File: config.mk
export PLATFORM = asap7
export DESIGN_NAME = imem_boot_loader_flat
export DESIGN_NICKNAME = d
export VERILOG_FILES = /design/src/rtl/imem_boot_loader_if.sv /design/src/rtl/imem_boot_loader.sv /design/src/flat_wrapper.sv
export SDC_FILE = /design/constraint.sdc
export NUM_CORES = 1
export LEC_CHECK = 0
export BUFFER_PORTS_ARGS = -buffer_cell BUFx2_ASAP7_75t_R
export CAP_MARGIN = 0
export CORE_ASPECT_RATIO = 0.6
export CORE_MARGIN = 1
export CORE_UTILIZATION = 30
export CORNER = TC
export CTS_CLUSTER_DIAMETER = 5
export DETAILED_ROUTE_END_ITERATION = 10
export GPL_TIMING_DRIVEN = 0
export PLACE_DENSITY = 0.5
export SYNTH_ARGS = -nofsm -noshare
export SYNTH_HDL_FRONTEND = slang
export SYNTH_SLANG_ARGS = --single-unit
File: constraint.sdc
# times in ps, capacitances in fF
create_clock -name clk -period 410 [get_ports clk]
set_input_delay 61.5 -clock clk [delete_from_list [all_inputs] [get_ports clk]]
set_output_delay 61.5 -clock clk [all_outputs]
set_load 5 [all_outputs]
File: src/rtl/imem_boot_loader_if.sv
// Byte-stream input handshake and instruction-memory write bus for the boot loader.
// The master drives the byte stream; the slave (the loader) drives the memory write port.
interface imem_boot_loader_if #(
  parameter int ADDR_WIDTH = 10
);
  logic                  in_valid;
  logic [7:0]            in_data;
  logic                  in_ready;
  logic                  imem_we;
  logic [ADDR_WIDTH-1:0] imem_addr;
  logic [31:0]           imem_wdata;

  modport master (
    output in_valid,
    output in_data,
    input  in_ready,
    input  imem_we,
    input  imem_addr,
    input  imem_wdata
  );

  modport slave (
    input  in_valid,
    input  in_data,
    output in_ready,
    output imem_we,
    output imem_addr,
    output imem_wdata
  );
endinterface

File: src/rtl/imem_boot_loader.sv
// Boot loader: parses a length-prefixed, XOR-checksummed byte image into 32-bit
// instruction-memory writes and releases the core reset only after a verified load.
module imem_boot_loader #(
  parameter int ADDR_WIDTH = 10
) (
  input  logic                  clk,
  input  logic                  rst,
  imem_boot_loader_if.slave     bus,
  output logic                  core_rst,
  output logic                  load_done,
  output logic                  load_err,
  output logic [ADDR_WIDTH:0]   words_loaded
);

  typedef enum logic [2:0] {
    HDR_LO,
    HDR_HI,
    DATA,
    CSUM,
    DONE,
    ERROR
  } state_t;

  // Wide enough that the capacity compare works for any realistic ADDR_WIDTH.
  localparam logic [32:0] CAPACITY = 33'(1) << ADDR_WIDTH;

  state_t                state_q;
  state_t                state_d;
  logic [7:0]            n_lo_q;
  logic [15:0]           n_words_q;
  logic [1:0]            lane_q;
  logic [23:0]           buf_q;
  logic [7:0]            csum_q;
  logic                  ready_q;
  logic                  we_q;
  logic [ADDR_WIDTH-1:0] addr_q;
  logic [31:0]           wdata_q;
  logic [ADDR_WIDTH:0]   count_q;

  logic                  accept;
  logic                  word_complete;
  logic                  last_word;
  logic                  oversize;
  logic [15:0]           n_hdr;

  assign accept        = bus.in_valid & ready_q;
  assign word_complete = accept && (state_q == DATA) && (lane_q == 2'd3);
  assign n_hdr         = {bus.in_data, n_lo_q};
  assign oversize      = {17'd0, n_hdr} > CAPACITY;
  assign last_word     = (33'(count_q) + 33'd1) == 33'(n_words_q);

  always_comb begin
    state_d = state_q;
    unique case (state_q)
      HDR_LO: begin
        if (accept) begin
          state_d = HDR_HI;
        end
      end
      HDR_HI: begin
        if (accept) begin
          if (oversize) begin
            state_d = ERROR;
          end else if (n_hdr == 16'd0) begin
            state_d = CSUM;
          end else begin
            state_d = DATA;
          end
        end
      end
      DATA: begin
        if (word_complete && last_word) begin
          state_d = CSUM;
        end
      end
      CSUM: begin
        if (accept) begin
          state_d = (bus.in_data == csum_q) ? DONE : ERROR;
        end
      end
      DONE: begin
        state_d = DONE;
      end
      ERROR: begin
        state_d = ERROR;
      end
      default: begin
        state_d = ERROR;
      end
    endcase
  end

  always_ff @(posedge clk or negedge rst) begin
    if (!rst) begin
      state_q <= HDR_LO;
    end else begin
      state_q <= state_d;
    end
  end

  // Ready is registered from the next state so it is low throughout reset.
  always_ff @(posedge clk or negedge rst) begin
    if (!rst) begin
      ready_q   <= 1'b0;
      we_q      <= 1'b0;
      addr_q    <= '0;
      wdata_q   <= '0;
      count_q   <= '0;
      n_lo_q    <= '0;
      n_words_q <= '0;
      lane_q    <= '0;
      buf_q     <= '0;
      csum_q    <= '0;
    end else begin
      ready_q <= (state_d != DONE) && (state_d != ERROR);
      we_q    <= word_complete;
      if (accept && ((state_q == HDR_LO) || (state_q == HDR_HI) || (state_q == DATA))) begin
        csum_q <= csum_q ^ bus.in_data;
      end
      if (accept && (state_q == HDR_LO)) begin
        n_lo_q <= bus.in_data;
      end
      if (accept && (state_q == HDR_HI)) begin
        n_words_q <= n_hdr;
      end
      if (accept && (state_q == DATA)) begin
        lane_q <= lane_q + 2'd1;
        unique case (lane_q)
          2'd0: buf_q[7:0]   <= bus.in_data;
          2'd1: buf_q[15:8]  <= bus.in_data;
          2'd2: buf_q[23:16] <= bus.in_data;
          2'd3: begin
            addr_q  <= count_q[ADDR_WIDTH-1:0];
            wdata_q <= {bus.in_data, buf_q};
            count_q <= count_q + 1'b1;
          end
          default: begin
            buf_q <= buf_q;
          end
        endcase
      end
    end
  end

  assign bus.in_ready   = ready_q;
  assign bus.imem_we    = we_q;
  assign bus.imem_addr  = addr_q;
  assign bus.imem_wdata = wdata_q;
  assign words_loaded   = count_q;
  assign load_done      = (state_q == DONE);
  assign load_err       = (state_q == ERROR);
  assign core_rst       = (state_q == DONE);

endmodule
File: src/flat_wrapper.sv
// flat-port wrapper written by rule: the top's interface ports become plain ports
module imem_boot_loader_flat 
#(
  parameter int ADDR_WIDTH = 10
)
  (clk, rst, core_rst, load_done, load_err, words_loaded, bus_in_valid, bus_in_data, bus_in_ready, bus_imem_we, bus_imem_addr, bus_imem_wdata);
  imem_boot_loader_if #(.ADDR_WIDTH(ADDR_WIDTH)) bus_i ();
  input  logic clk;
  input  logic rst;
  output logic core_rst;
  output logic load_done;
  output logic load_err;
  output logic [ADDR_WIDTH:0] words_loaded;
  input wire logic [$bits(bus_i.in_valid)-1:0] bus_in_valid;
  input wire logic [$bits(bus_i.in_data)-1:0] bus_in_data;
  output wire logic [$bits(bus_i.in_ready)-1:0] bus_in_ready;
  output wire logic [$bits(bus_i.imem_we)-1:0] bus_imem_we;
  output wire logic [$bits(bus_i.imem_addr)-1:0] bus_imem_addr;
  output wire logic [$bits(bus_i.imem_wdata)-1:0] bus_imem_wdata;
  assign bus_i.in_valid = bus_in_valid;
  assign bus_i.in_data = bus_in_data;
  assign bus_in_ready = bus_i.in_ready;
  assign bus_imem_we = bus_i.imem_we;
  assign bus_imem_addr = bus_i.imem_addr;
  assign bus_imem_wdata = bus_i.imem_wdata;
  imem_boot_loader #(.ADDR_WIDTH(ADDR_WIDTH)) u_core (.clk(clk), .rst(rst), .bus(bus_i), .core_rst(core_rst), .load_done(load_done), .load_err(load_err), .words_loaded(words_loaded));
endmodule
==> results of run 1 <==
==> per-stage QoR <==
step	utilization	cell area, sq um	hold WS, ps	cells	power [uW]
5_1_grt	0.383	104	5.29	848	814
2_1_floorplan	-	88.2	40.3	657	254
6_report	0.383	104	8.61	848	791
3_5_place_dp	0.355	96.4	55.5	814	266
4_1_cts	0.383	104	7.13	848	798
3_3_place_gp	0.351	95.4	60.7	811	263
==> how the worst max path moves through the flow <==
stage                      startpoint           endpoint  depth (start not counted)
4_1_cts        u_core.words_loaded[2]  u_core.state_q[0]                          7
3_3_place_gp   u_core.words_loaded[2]  u_core.state_q[0]                          7
2_1_floorplan  u_core.words_loaded[1]  u_core.state_q[0]                          8
6_report       u_core.words_loaded[2]  u_core.state_q[0]                          7
5_1_grt        u_core.words_loaded[2]  u_core.state_q[0]                          7
3_5_place_dp   u_core.words_loaded[2]  u_core.state_q[0]                          7
==> state kept, by name (all words and copies together) (netlist names), 2 cells and up <==
register / count
u_core.buf_q: 24
u_core.bus.imem_addr: 10
u_core.bus.imem_wdata: 32
u_core.csum_q: 8
u_core.lane_q: 2
u_core.n_lo_q: 8
u_core.n_words_q: 16
u_core.state_q: 3
u_core.words_loaded: 11
==> cells by family (layout without fill, tap and decap cells) <==
logic type,after synthesis,in the layout,synth area share
AND/OR/NAND/NOR,161,161,0.179
flip-flops,116,116,0.528
AO/OA/AOI/OAI,114,114,0.138
buffers and inverters,111,208,0.0781
XOR/XNOR,39,39,0.0760
other,1,116,0.000526
==> Yosys cell counts (3+ instances only) <==
| cell | number |
|---|---|
| AO21x1 | 44 |
| XOR2x2 | 3 |
| BUFx2 | 27 |
| NOR2x1 | 36 |
| XNOR2x1 | 5 |
| XNOR2x2 | 31 |
| BUFx3 | 7 |
| AND2x2 | 27 |
| OR2x2 | 9 |
| OA211x2 | 5 |
| DFFASRHQNx1 | 116 |
| OR4x1 | 6 |
| OA21x2 | 46 |
| OR3x1 | 4 |
| AOI21x1 | 9 |
| OAI21x1 | 5 |
| INVx1 | 68 |
| AND3x1 | 11 |
| AND4x1 | 6 |
| BUFx6f | 3 |
| NAND2x1 | 54 |
==> critical path, cell delays in order, from the launching register on <==
cell and delay [ps]:
DFFASRHQNx1 81, OR4x1 45, BUFx3 27, OR4x1 55, OR2x2 35, XNOR2x1 13, AND5x1 45, AO21x2 25
==> power groups by stage <==
stage          sequential [uW]  combinational [uW]  clock [uW]
2_1_floorplan              240                13.6           0
3_3_place_gp               241                22.7           0
3_5_place_dp               240                26.4           0
4_1_cts                    235                26.7         536
5_1_grt                    235                28.9         550
6_report                   235                26.7         530
==> routing by layer <==
| layer | vias to the layer above | routed length, microns |
|---|---|---|
| M7 | - | 0 |
| M6 | 0 | 0 |
| M5 | 0 | 52 |
| M4 | 60 | 119 |
| M3 | 238 | 779 |
| M2 | 3137 | 854 |
| M1 | 1981 | - |
==> layout make-up <==
class,count,area (sq um)
fillers,1315,168
flip-flops and latches,116,44.0
multi-input cells,314,32.7
clock buffers,28,7.17
repair buffers,65,5.61
tie cells,116,5.07
plain buffers,39,3.25
inverters,72,3.25
well taps,94,2.74
clock inverters,4,0.335
==> out/qor.yml, run 1 <==
setup_path:
  r2r_end: "u_core.state_q[0]"
  path_class: "reg -> reg"
  cp-start-kind: "flip-flop"
  required_ps: 466
  r2r_cells: 7
  reg2reg_slack_ps: 58
  reg2reg_from: "u_core.words_loaded[2]"
  worstPathMaxFanout: 7
  cp-end-kind: "flip-flop"
  critPathArrivalTime_ps: 408
global_routing:
  grtUsagem4: 0.0232
  m2_usage: 0.167
  grt_pass1_vias: 5076
  gr-usage-m3: 0.109
  grt_usage: 0.0646
  gr-max-usage-layer: "M2"
  grt.overflow.total: 0
  grt_first_pass_wirelength_mm: 2.80
  grt_max_degree: 45
worst_hold_path:
  hold_class: "in -> async"
synth:
  yosysTopAreaCellShare: 0.528
  yosysWarnings: 1
  avgSynthCellArea_sq_um: 0.154
  synth_flop_cell: "DFFASRHQNx1"
  ys_async_sr_fraction: 1.00
  synth.largest_area_cell: "DFFASRHQNx1"
  synth-seq-cells: 116
  seq_area_frac_synth: 0.528
  synthCells: 542
  syn-cell-area_sq_um: 83.2
  synth_area_leaders: "DFFASRHQNx1, XNOR2x2, NAND2x1"
  synth_cell_type_count: 36
final_layout:
  final_cell_mix: "DFFASRHQNx1, TIEHIx1, BUFx2"
  drive_gt1_frac: 0.351
  n_antenna_cell: 0
  area_delta_synth_final_pct: 25.1
  nNetsFinal: 752
detailed_routing:
  route.antenna.remaining_nets: 0
  drtPass1Iterations: 3
  drt_wl_total_mm: 1.81
  drt_iter0_drc: 101
  wire_per_inst_microns: 2.13
  via_per_inst: 6.39
  via_count: 5416
  drc: 0
clock_network:
  cts.sinks: 116
  cts_buffer_depth: 2
  cts_buffers: 17
  clock-root-buffer: "BUFx8"
  postCtsSetupBuffers: 0
  htree_levels: 4
  ctsResizeCount: 0
  insertion_delay_ps: 79
  ctsHoldBuffers: 2
  cts_tree: "done"
  clkSlewWorstSetupHoldPaths_ps: 12
place:
  gp_congestion: 0.520
  pre_cts_slack_ps: 67.3
  io_buffer_count: 60
  hpwl_mm: 1.31
timing:
  maxSlewViolCount: 0
  setup_viol: 0
  grt_setup_unrepaired: "no"
  fin_setup_tns_ps: 0
  final.setup.worst_slack_ps: 58.4
  skew_ps: 6.57
  relSlewSlack: 0.724
  finalCritPeriodShare: 0.857
  hold_viol_final: 0
  min_period_ps: 352
  worstMarginPinSlew_ps: 88.3
  fmax_mhz: 2840
floorplan:
  rows: 47
  initial_core_util: 0.306
  die_area_sq_um: 350
  fp.dieW_microns: 23.5
  io_pins: 69
  core_area_sq_um: 272
  die_h_microns: 14.9
power_and_ir_drop:
  clkPwrFrac: 0.669
  switchingPower_uw: 184
  seq_power_share: 0.297
  ir_worst_vdd_uv: 3830
  p_per_area_nw_per_um2: 7600
  p_leak_uw: 0.0938
  power_frac_comb: 0.034
  swShare: 0.232
  p_int_uw: 608
run_status:
  status: "completed"
flow_run:
  cap_violations: 0
(Power assumes the default switching activity.)
==> run 2, diff against run 1 <==
- GPL_TIMING_DRIVEN: 0 -> 1
- PLACE_DENSITY: 0.5 -> 0.52
- clock period: 410 -> 300 ps (I/O delays scaled with it)
==> out/qor.yml, run 2 (synthesis results as in run 1) <==
run_status:
  status: "complete, but fails checks"  # was completed
  failed_checks: "negative setup slack"
clock_network:
  cts.sinks: 116  # unchanged
  cts_buffer_depth: 2  # unchanged
  cts_tree: "done"  # unchanged
  htree_levels: 4  # unchanged
  cts_buffers: 17  # unchanged
  clkSlewWorstSetupHoldPaths_ps: 12  # about the same
  insertion_delay_ps: 78  # was 79 ps
  clock-root-buffer: "BUFx8"  # unchanged
timing:
  skew_ps: 6.90  # was 6.57 ps
  worstMarginPinSlew_ps: 109  # was 88.3 ps
  finalCritPeriodShare: 1.02  # was 0.857
  grt_setup_unrepaired: "yes"  # was no
  maxSlewViolCount: 0  # unchanged
  whs_ps: 6.20  # was 8.61 ps
  fmax_mhz: 3270  # was 2840 MHz
  relSlewSlack: 0.659  # was 0.724
  min_period_ps: 306  # was 352 ps
  setup_viol: 1  # was 0
  final.setup.worst_slack_ps: -5.62  # was 58.4 ps
  hold_viol_final: 0  # unchanged
final_layout:
  drive_gt1_frac: 0.369  # was 0.351
  n_antenna_cell: 0  # unchanged
  seq_area_sq_um: 44.0  # unchanged
  instances_no_fill: 866  # was 848
  final_cell_mix: "DFFASRHQNx1, TIEHIx1, BUFx2"  # unchanged
  nFillCells: 1276  # was 1,315
  multi_input_area_sq_um: 32.9  # was 32.7 sq um
  area_delta_synth_final_pct: 27.3  # was 25.1%
  nNetsFinal: 771  # was 752
  finalInstanceArea_sq_um: 106  # was 104 sq um
  largest_reg_flops: 32  # unchanged
global_routing:
  grt.overflow.total: 0  # unchanged
  grt_first_pass_wirelength_mm: 2.80  # about the same
  grt_usage: 0.0639  # was 0.0646
  grt_max_degree: 58  # was 45
  grt_pass1_vias: 5100  # was 5,076
detailed_routing:
  m3_wirelength_microns: 724  # was 779 microns
  drt_iter0_drc: 129  # was 101
  via_count: 5387  # was 5,416
  route.antenna.remaining_nets: 0  # unchanged
  wire_per_inst_microns: 2.07  # was 2.13 microns
  dr_wl_m4_microns: 157  # was 119 microns
  m2_length_microns: 877  # was 854 microns
  drc: 0  # unchanged
  drt_wl_total_mm: 1.79  # was 1.81 mm
  via_per_inst: 6.22  # was 6.39
  drtPass1Iterations: 3  # unchanged
setup_path:
  required_ps: 356  # was 466 ps
  r2r_end: "u_core.state_q[0]"  # unchanged
  crit_buf_inv: 1  # unchanged
  cp-end-kind: "flip-flop"  # unchanged
  critical_path.top_delay_family: "simple AND/OR/NAND/NOR gates"  # unchanged
  r2r_cells: 7  # unchanged
  reg2reg_from: "u_core.words_loaded[3]"  # was u_core.words_loaded[2]
  cp-start-kind: "flip-flop"  # unchanged
  critPathArrivalTime_ps: 361  # was 408 ps
  path_cells: "OR4x1 > BUFx3 > OR3x1 > OAI22x1 > AO21x1 > AND5x1 > AO21x2"  # was OR4x1 > BUFx3 > OR4x1 > OR2x2 > XNOR2x1 > AND5x1 > AO21x2
  reg2reg_slack_ps: -6  # was 58 ps
  worstPathMaxFanout: 4  # was 7
  path_class: "reg -> reg"  # unchanged
  crit_slowest_cell: "DFFASRHQNx1"  # unchanged
  cp_slowest_stage_delay_ps: 69  # was 81 ps
flow_run:
  cap_violations: 0  # unchanged
power_and_ir_drop:
  p_per_area_nw_per_um2: 10100  # was 7600 nW/um^2
  ir_worst_vdd_uv: 4220  # was 3830 uV
  power_uw: 1070  # was 791 uW
  p_leak_uw: 0.0991  # was 0.0938 uW
place:
  hpwl_mm: 1.28  # was 1.31 mm
  place_area_sq_um: 97.1  # was 96.4 sq um
  gp_congestion: 0.532  # was 0.520
  place_inst: 824  # was 814
  pre_cts_slack_ps: -1.39  # was 67.3 ps
  io_buffer_count: 68  # was 60
worst_hold_path:
  min_path_cells: 2
  holdCritStartpoint: "bus_in_data[1]"
  holdPathEnd: "u_core.n_lo_q[1]"
  hold_class: "in -> reg"  # was in -> async
floorplan:
  rows: 47  # unchanged
  die_area_sq_um: 350  # unchanged
  io_pins: 69  # unchanged
  die_h_microns: 14.9  # unchanged
  fp.dieW_microns: 23.5  # unchanged
  initial_core_util: 0.306  # unchanged
  core_area_sq_um: 272  # unchanged
-- run 2: power by group --
part | switching [uW] | total, uW | leakage (uW) | internal (uW)
registers | 0 | 321 | 0.0202 | 321
logic | 28.2 | 35.7 | 0.0676 | 7.42
clock network | 213 | 716 | 0.0113 | 504
total | 241 | 1070 | 0.0991 | 833
-- run 2: cell type report --
class                   instances  share of cell area
clock buffers                  31              0.0698
inverters                      72              0.0310
multi-input cells             314               0.311
flip-flops and latches        116               0.415
well taps                      94              0.0259
tie cells                     116              0.0479
repair buffers                123              0.0995
-- run 2: through the flow --
stage,util,setup TNS [ps]
5_1_grt,0.389,-13.0
2_1_floorplan,-,-8.16
4_1_cts,0.387,-5.75
6_report,0.389,-5.62
3_3_place_gp,0.357,0
3_5_place_dp,0.357,-1.39
-- run 2: repair_timing --
action / in CTS / in global routing
pin swaps: 3 / 3
hold endpoints to repair: 16 / 0
setup endpoints to repair: 4 / 10
cloned: 0 / 1
gates resized for setup: 0 / 7
hold buffers: 2 / 0
setup buffers: 6 / 2
-- run 2: worst reg2reg max path, stage delays in order (launching register included) --
cell and delay [ps]:
DFFASRHQNx1 69, OR4x1 52, BUFx3 27, OR3x1 35, OAI22x1 17, AO21x1 21, AND5x1 42, AO21x2 21
-- run 2: how the worst max path moves through the flow --
| stage | start | endpoint | cells past startpoint |
|---|---|---|---|
| after floorplan | u_core.bus.in_ready | u_core.state_q[0] | 8 |
| after global placement | u_core.words_loaded[4] | u_core.state_q[0] | 6 |
| after detailed placement | u_core.words_loaded[0] | u_core.state_q[0] | 7 |
| after CTS | u_core.words_loaded[1] | u_core.state_q[0] | 6 |
| after global routing | u_core.words_loaded[3] | u_core.state_q[0] | 7 |
| final | u_core.words_loaded[3] | u_core.state_q[0] | 7 |
-- run 2: routing by layer --
| metal | vias to the layer above | global-route usage | share of wire |
|---|---|---|---|
| M7 | - | 0 | 0 |
| M6 | 0 | 0 | 0 |
| M5 | 0 | 0.0148 | 0.019 |
| M4 | 53 | 0.0247 | 0.088 |
| M3 | 249 | 0.102 | 0.40 |
| M2 | 3067 | 0.176 | 0.49 |
| M1 | 2018 | - | - |
==> run 3, diff against run 2 <==
- MAX_ROUTING_LAYER: not set -> M5
==> out/qor.yml, run 3 (synthesis results as in run 1) <==
timing:
  fmax_mhz: 3300  # was 3270 MHz
  hold_viol_final: 0  # unchanged
  relSlewSlack: 0.544  # was 0.659
  final.setup.worst_slack_ps: -3.45  # was -5.62 ps
  skew_ps: 5.57  # was 6.90 ps
  maxSlewViolCount: 0  # unchanged
  finalCritPeriodShare: 1.01  # was 1.02
  grt_setup_unrepaired: "yes"  # unchanged
  whs_ps: 0.261  # was 6.20 ps
  worstMarginPinSlew_ps: 146  # was 109 ps
  min_period_ps: 303  # was 306 ps
  setup_viol: 1  # unchanged
setup_path:
  reg2reg_from: "u_core.words_loaded[0]"  # was u_core.words_loaded[3]
  worstPathMaxFanout: 4  # unchanged
  reg2reg_slack_ps: -3  # was -6 ps
  critPathArrivalTime_ps: 359  # was 361 ps
  cp-start-kind: "flip-flop"  # unchanged
  r2r_end: "u_core.state_q[0]"  # unchanged
  r2r_cells: 7  # unchanged
  cp-end-kind: "flip-flop"  # unchanged
  required_ps: 356  # about the same
  path_class: "reg -> reg"  # unchanged
run_status:
  status: "complete, but fails checks"  # unchanged
  failed_checks: "negative setup slack"  # unchanged
place:
  io_buffer_count: 68  # unchanged
  hpwl_mm: 1.31  # was 1.28 mm
  place_area_sq_um: 97.4  # was 97.1 sq um
  pre_cts_slack_ps: 0.289  # was -1.39 ps
  gp_congestion: 0.608  # was 0.532
global_routing:
  grt_pass1_vias: 5148  # was 5,100
  grt.overflow.total: 0  # unchanged
  grt_usage: 0.0829  # was 0.0639
  grt_max_degree: 58  # unchanged
  grt_first_pass_wirelength_mm: 2.81  # was 2.80 mm
clock_network:
  htree_levels: 4  # unchanged
  cts_tree: "done"  # unchanged
  clock-root-buffer: "BUFx8"  # unchanged
  cts_buffer_depth: 2  # unchanged
  cts_buffers: 17  # unchanged
  clkSlewWorstSetupHoldPaths_ps: 12  # about the same
  insertion_delay_ps: 77  # was 78 ps
  cts.sinks: 116  # unchanged
power_and_ir_drop:
  p_per_area_nw_per_um2: 9960  # was 10,100 nW/um^2
  power_uw: 1050  # was 1070 uW
  p_leak_uw: 0.0984  # was 0.0991 uW
  ir_worst_vdd_uv: 4110  # was 4220 uV
detailed_routing:
  m2_length_microns: 880  # was 877 microns
  via_per_inst: 6.39  # was 6.22
  wire_per_inst_microns: 2.05  # was 2.07 microns
  m3_wirelength_microns: 714  # was 724 microns
  top_layer: "M5"  # unchanged
  dr_wl_m4_microns: 141  # was 157 microns
  drt_wl_total_mm: 1.78  # was 1.79 mm
  route.antenna.remaining_nets: 0  # unchanged
  drt_iter0_drc: 125  # was 129
  via_count: 5528  # was 5,387
  drc: 0  # unchanged
  drtPass1Iterations: 4  # was 3
floorplan:
  die_h_microns: 14.9  # unchanged
  rows: 47  # unchanged
  io_pins: 69  # unchanged
  core_area_sq_um: 272  # unchanged
  initial_core_util: 0.306  # unchanged
  fp.dieW_microns: 23.5  # unchanged
  die_area_sq_um: 350  # unchanged
final_layout:
  post-route-util: 0.389  # about the same
  final_cell_mix: "DFFASRHQNx1, TIEHIx1, BUFx2"  # unchanged
  n_antenna_cell: 0  # unchanged
  area_delta_synth_final_pct: 27.1  # was 27.3%
  finalInstanceArea_sq_um: 106  # about the same
  largest_reg_flops: 32  # unchanged
  drive_gt1_frac: 0.368  # was 0.369
  nNetsFinal: 770  # was 771
worst_hold_path:
  hold_class: "in -> async"  # was in -> reg
flow_run:
  cap_violations: 0  # unchanged
-- run 3: cell types whose count changed in the layout (fill, tap and decap cells not counted), sizes merged --
cell / previous run / this run
BUF: 154 / 152
INV: 72 / 73
-- run 3: critical path, cell delays in order (launching register included) --
cell	delay, ps
DFFASRHQNx1	70
OR4x1	50
BUFx3	27
OR3x1	34
OAI22x1	16
AO21x1	22
AND5x1	41
AO21x2	21
-- run 3: layout make-up --
class	instances	area, sq um
Sequential cell	116	44.0
Clock buffer	30	7.09
Clock inverter	1	0.0729
Timing Repair Buffer	122	10.4
Tie cell	116	5.07
Multi-Input combinational cell	314	33.1
Fill cell	1319	166
Tap cell	94	2.74
Inverter	72	3.27
-- run 3: worst max-delay path by stage --
stage          slack [ps]                   start           endpoint  cells after the start
6_report               -3  u_core.words_loaded[0]  u_core.state_q[0]                      7
5_1_grt               -11  u_core.words_loaded[0]  u_core.state_q[0]                      7
4_1_cts                -3  u_core.words_loaded[1]  u_core.state_q[0]                      6
3_5_place_dp          0.3  u_core.words_loaded[0]  u_core.state_q[0]                      7
3_3_place_gp            6  u_core.words_loaded[3]  u_core.state_q[0]                      7
2_1_floorplan          -8     u_core.bus.in_ready  u_core.state_q[0]                      8
-- run 3: report_power, final --
part / internal [uW] / switching, uW
combinational: 8.34 / 28.2
sequential: 321 / 0
clock: 483 / 212
total: 813 / 240
-- run 3: metal layers --
| layer | GRT usage | up-vias |
|---|---|---|
| M1 | - | 2016 |
| M2 | 0.177 | 3184 |
| M3 | 0.101 | 285 |
| M4 | 0.0228 | 43 |
| M5 | 0.0170 | 0 |
| M6 | - | 0 |
| M7 | - | - |
-- run 3: what timing repair did --
item / in CTS / in global routing
gates resized for setup: 0 / 10
pin swaps: 1 / 4
hold buffers: 2 / 0
setup endpoints to repair: 4 / 14
setup buffers: 5 / 2
endpoints found under the hold margin: 33 / 0
cloned: 0 / 0
-- run 3: through the flow --
stage,TNS (ps),instances
after global placement,0,825
after CTS,-3.81,863
after floorplan,-8.16,657
final,-3.45,865
after global routing,-41.8,865
after detailed placement,0,825
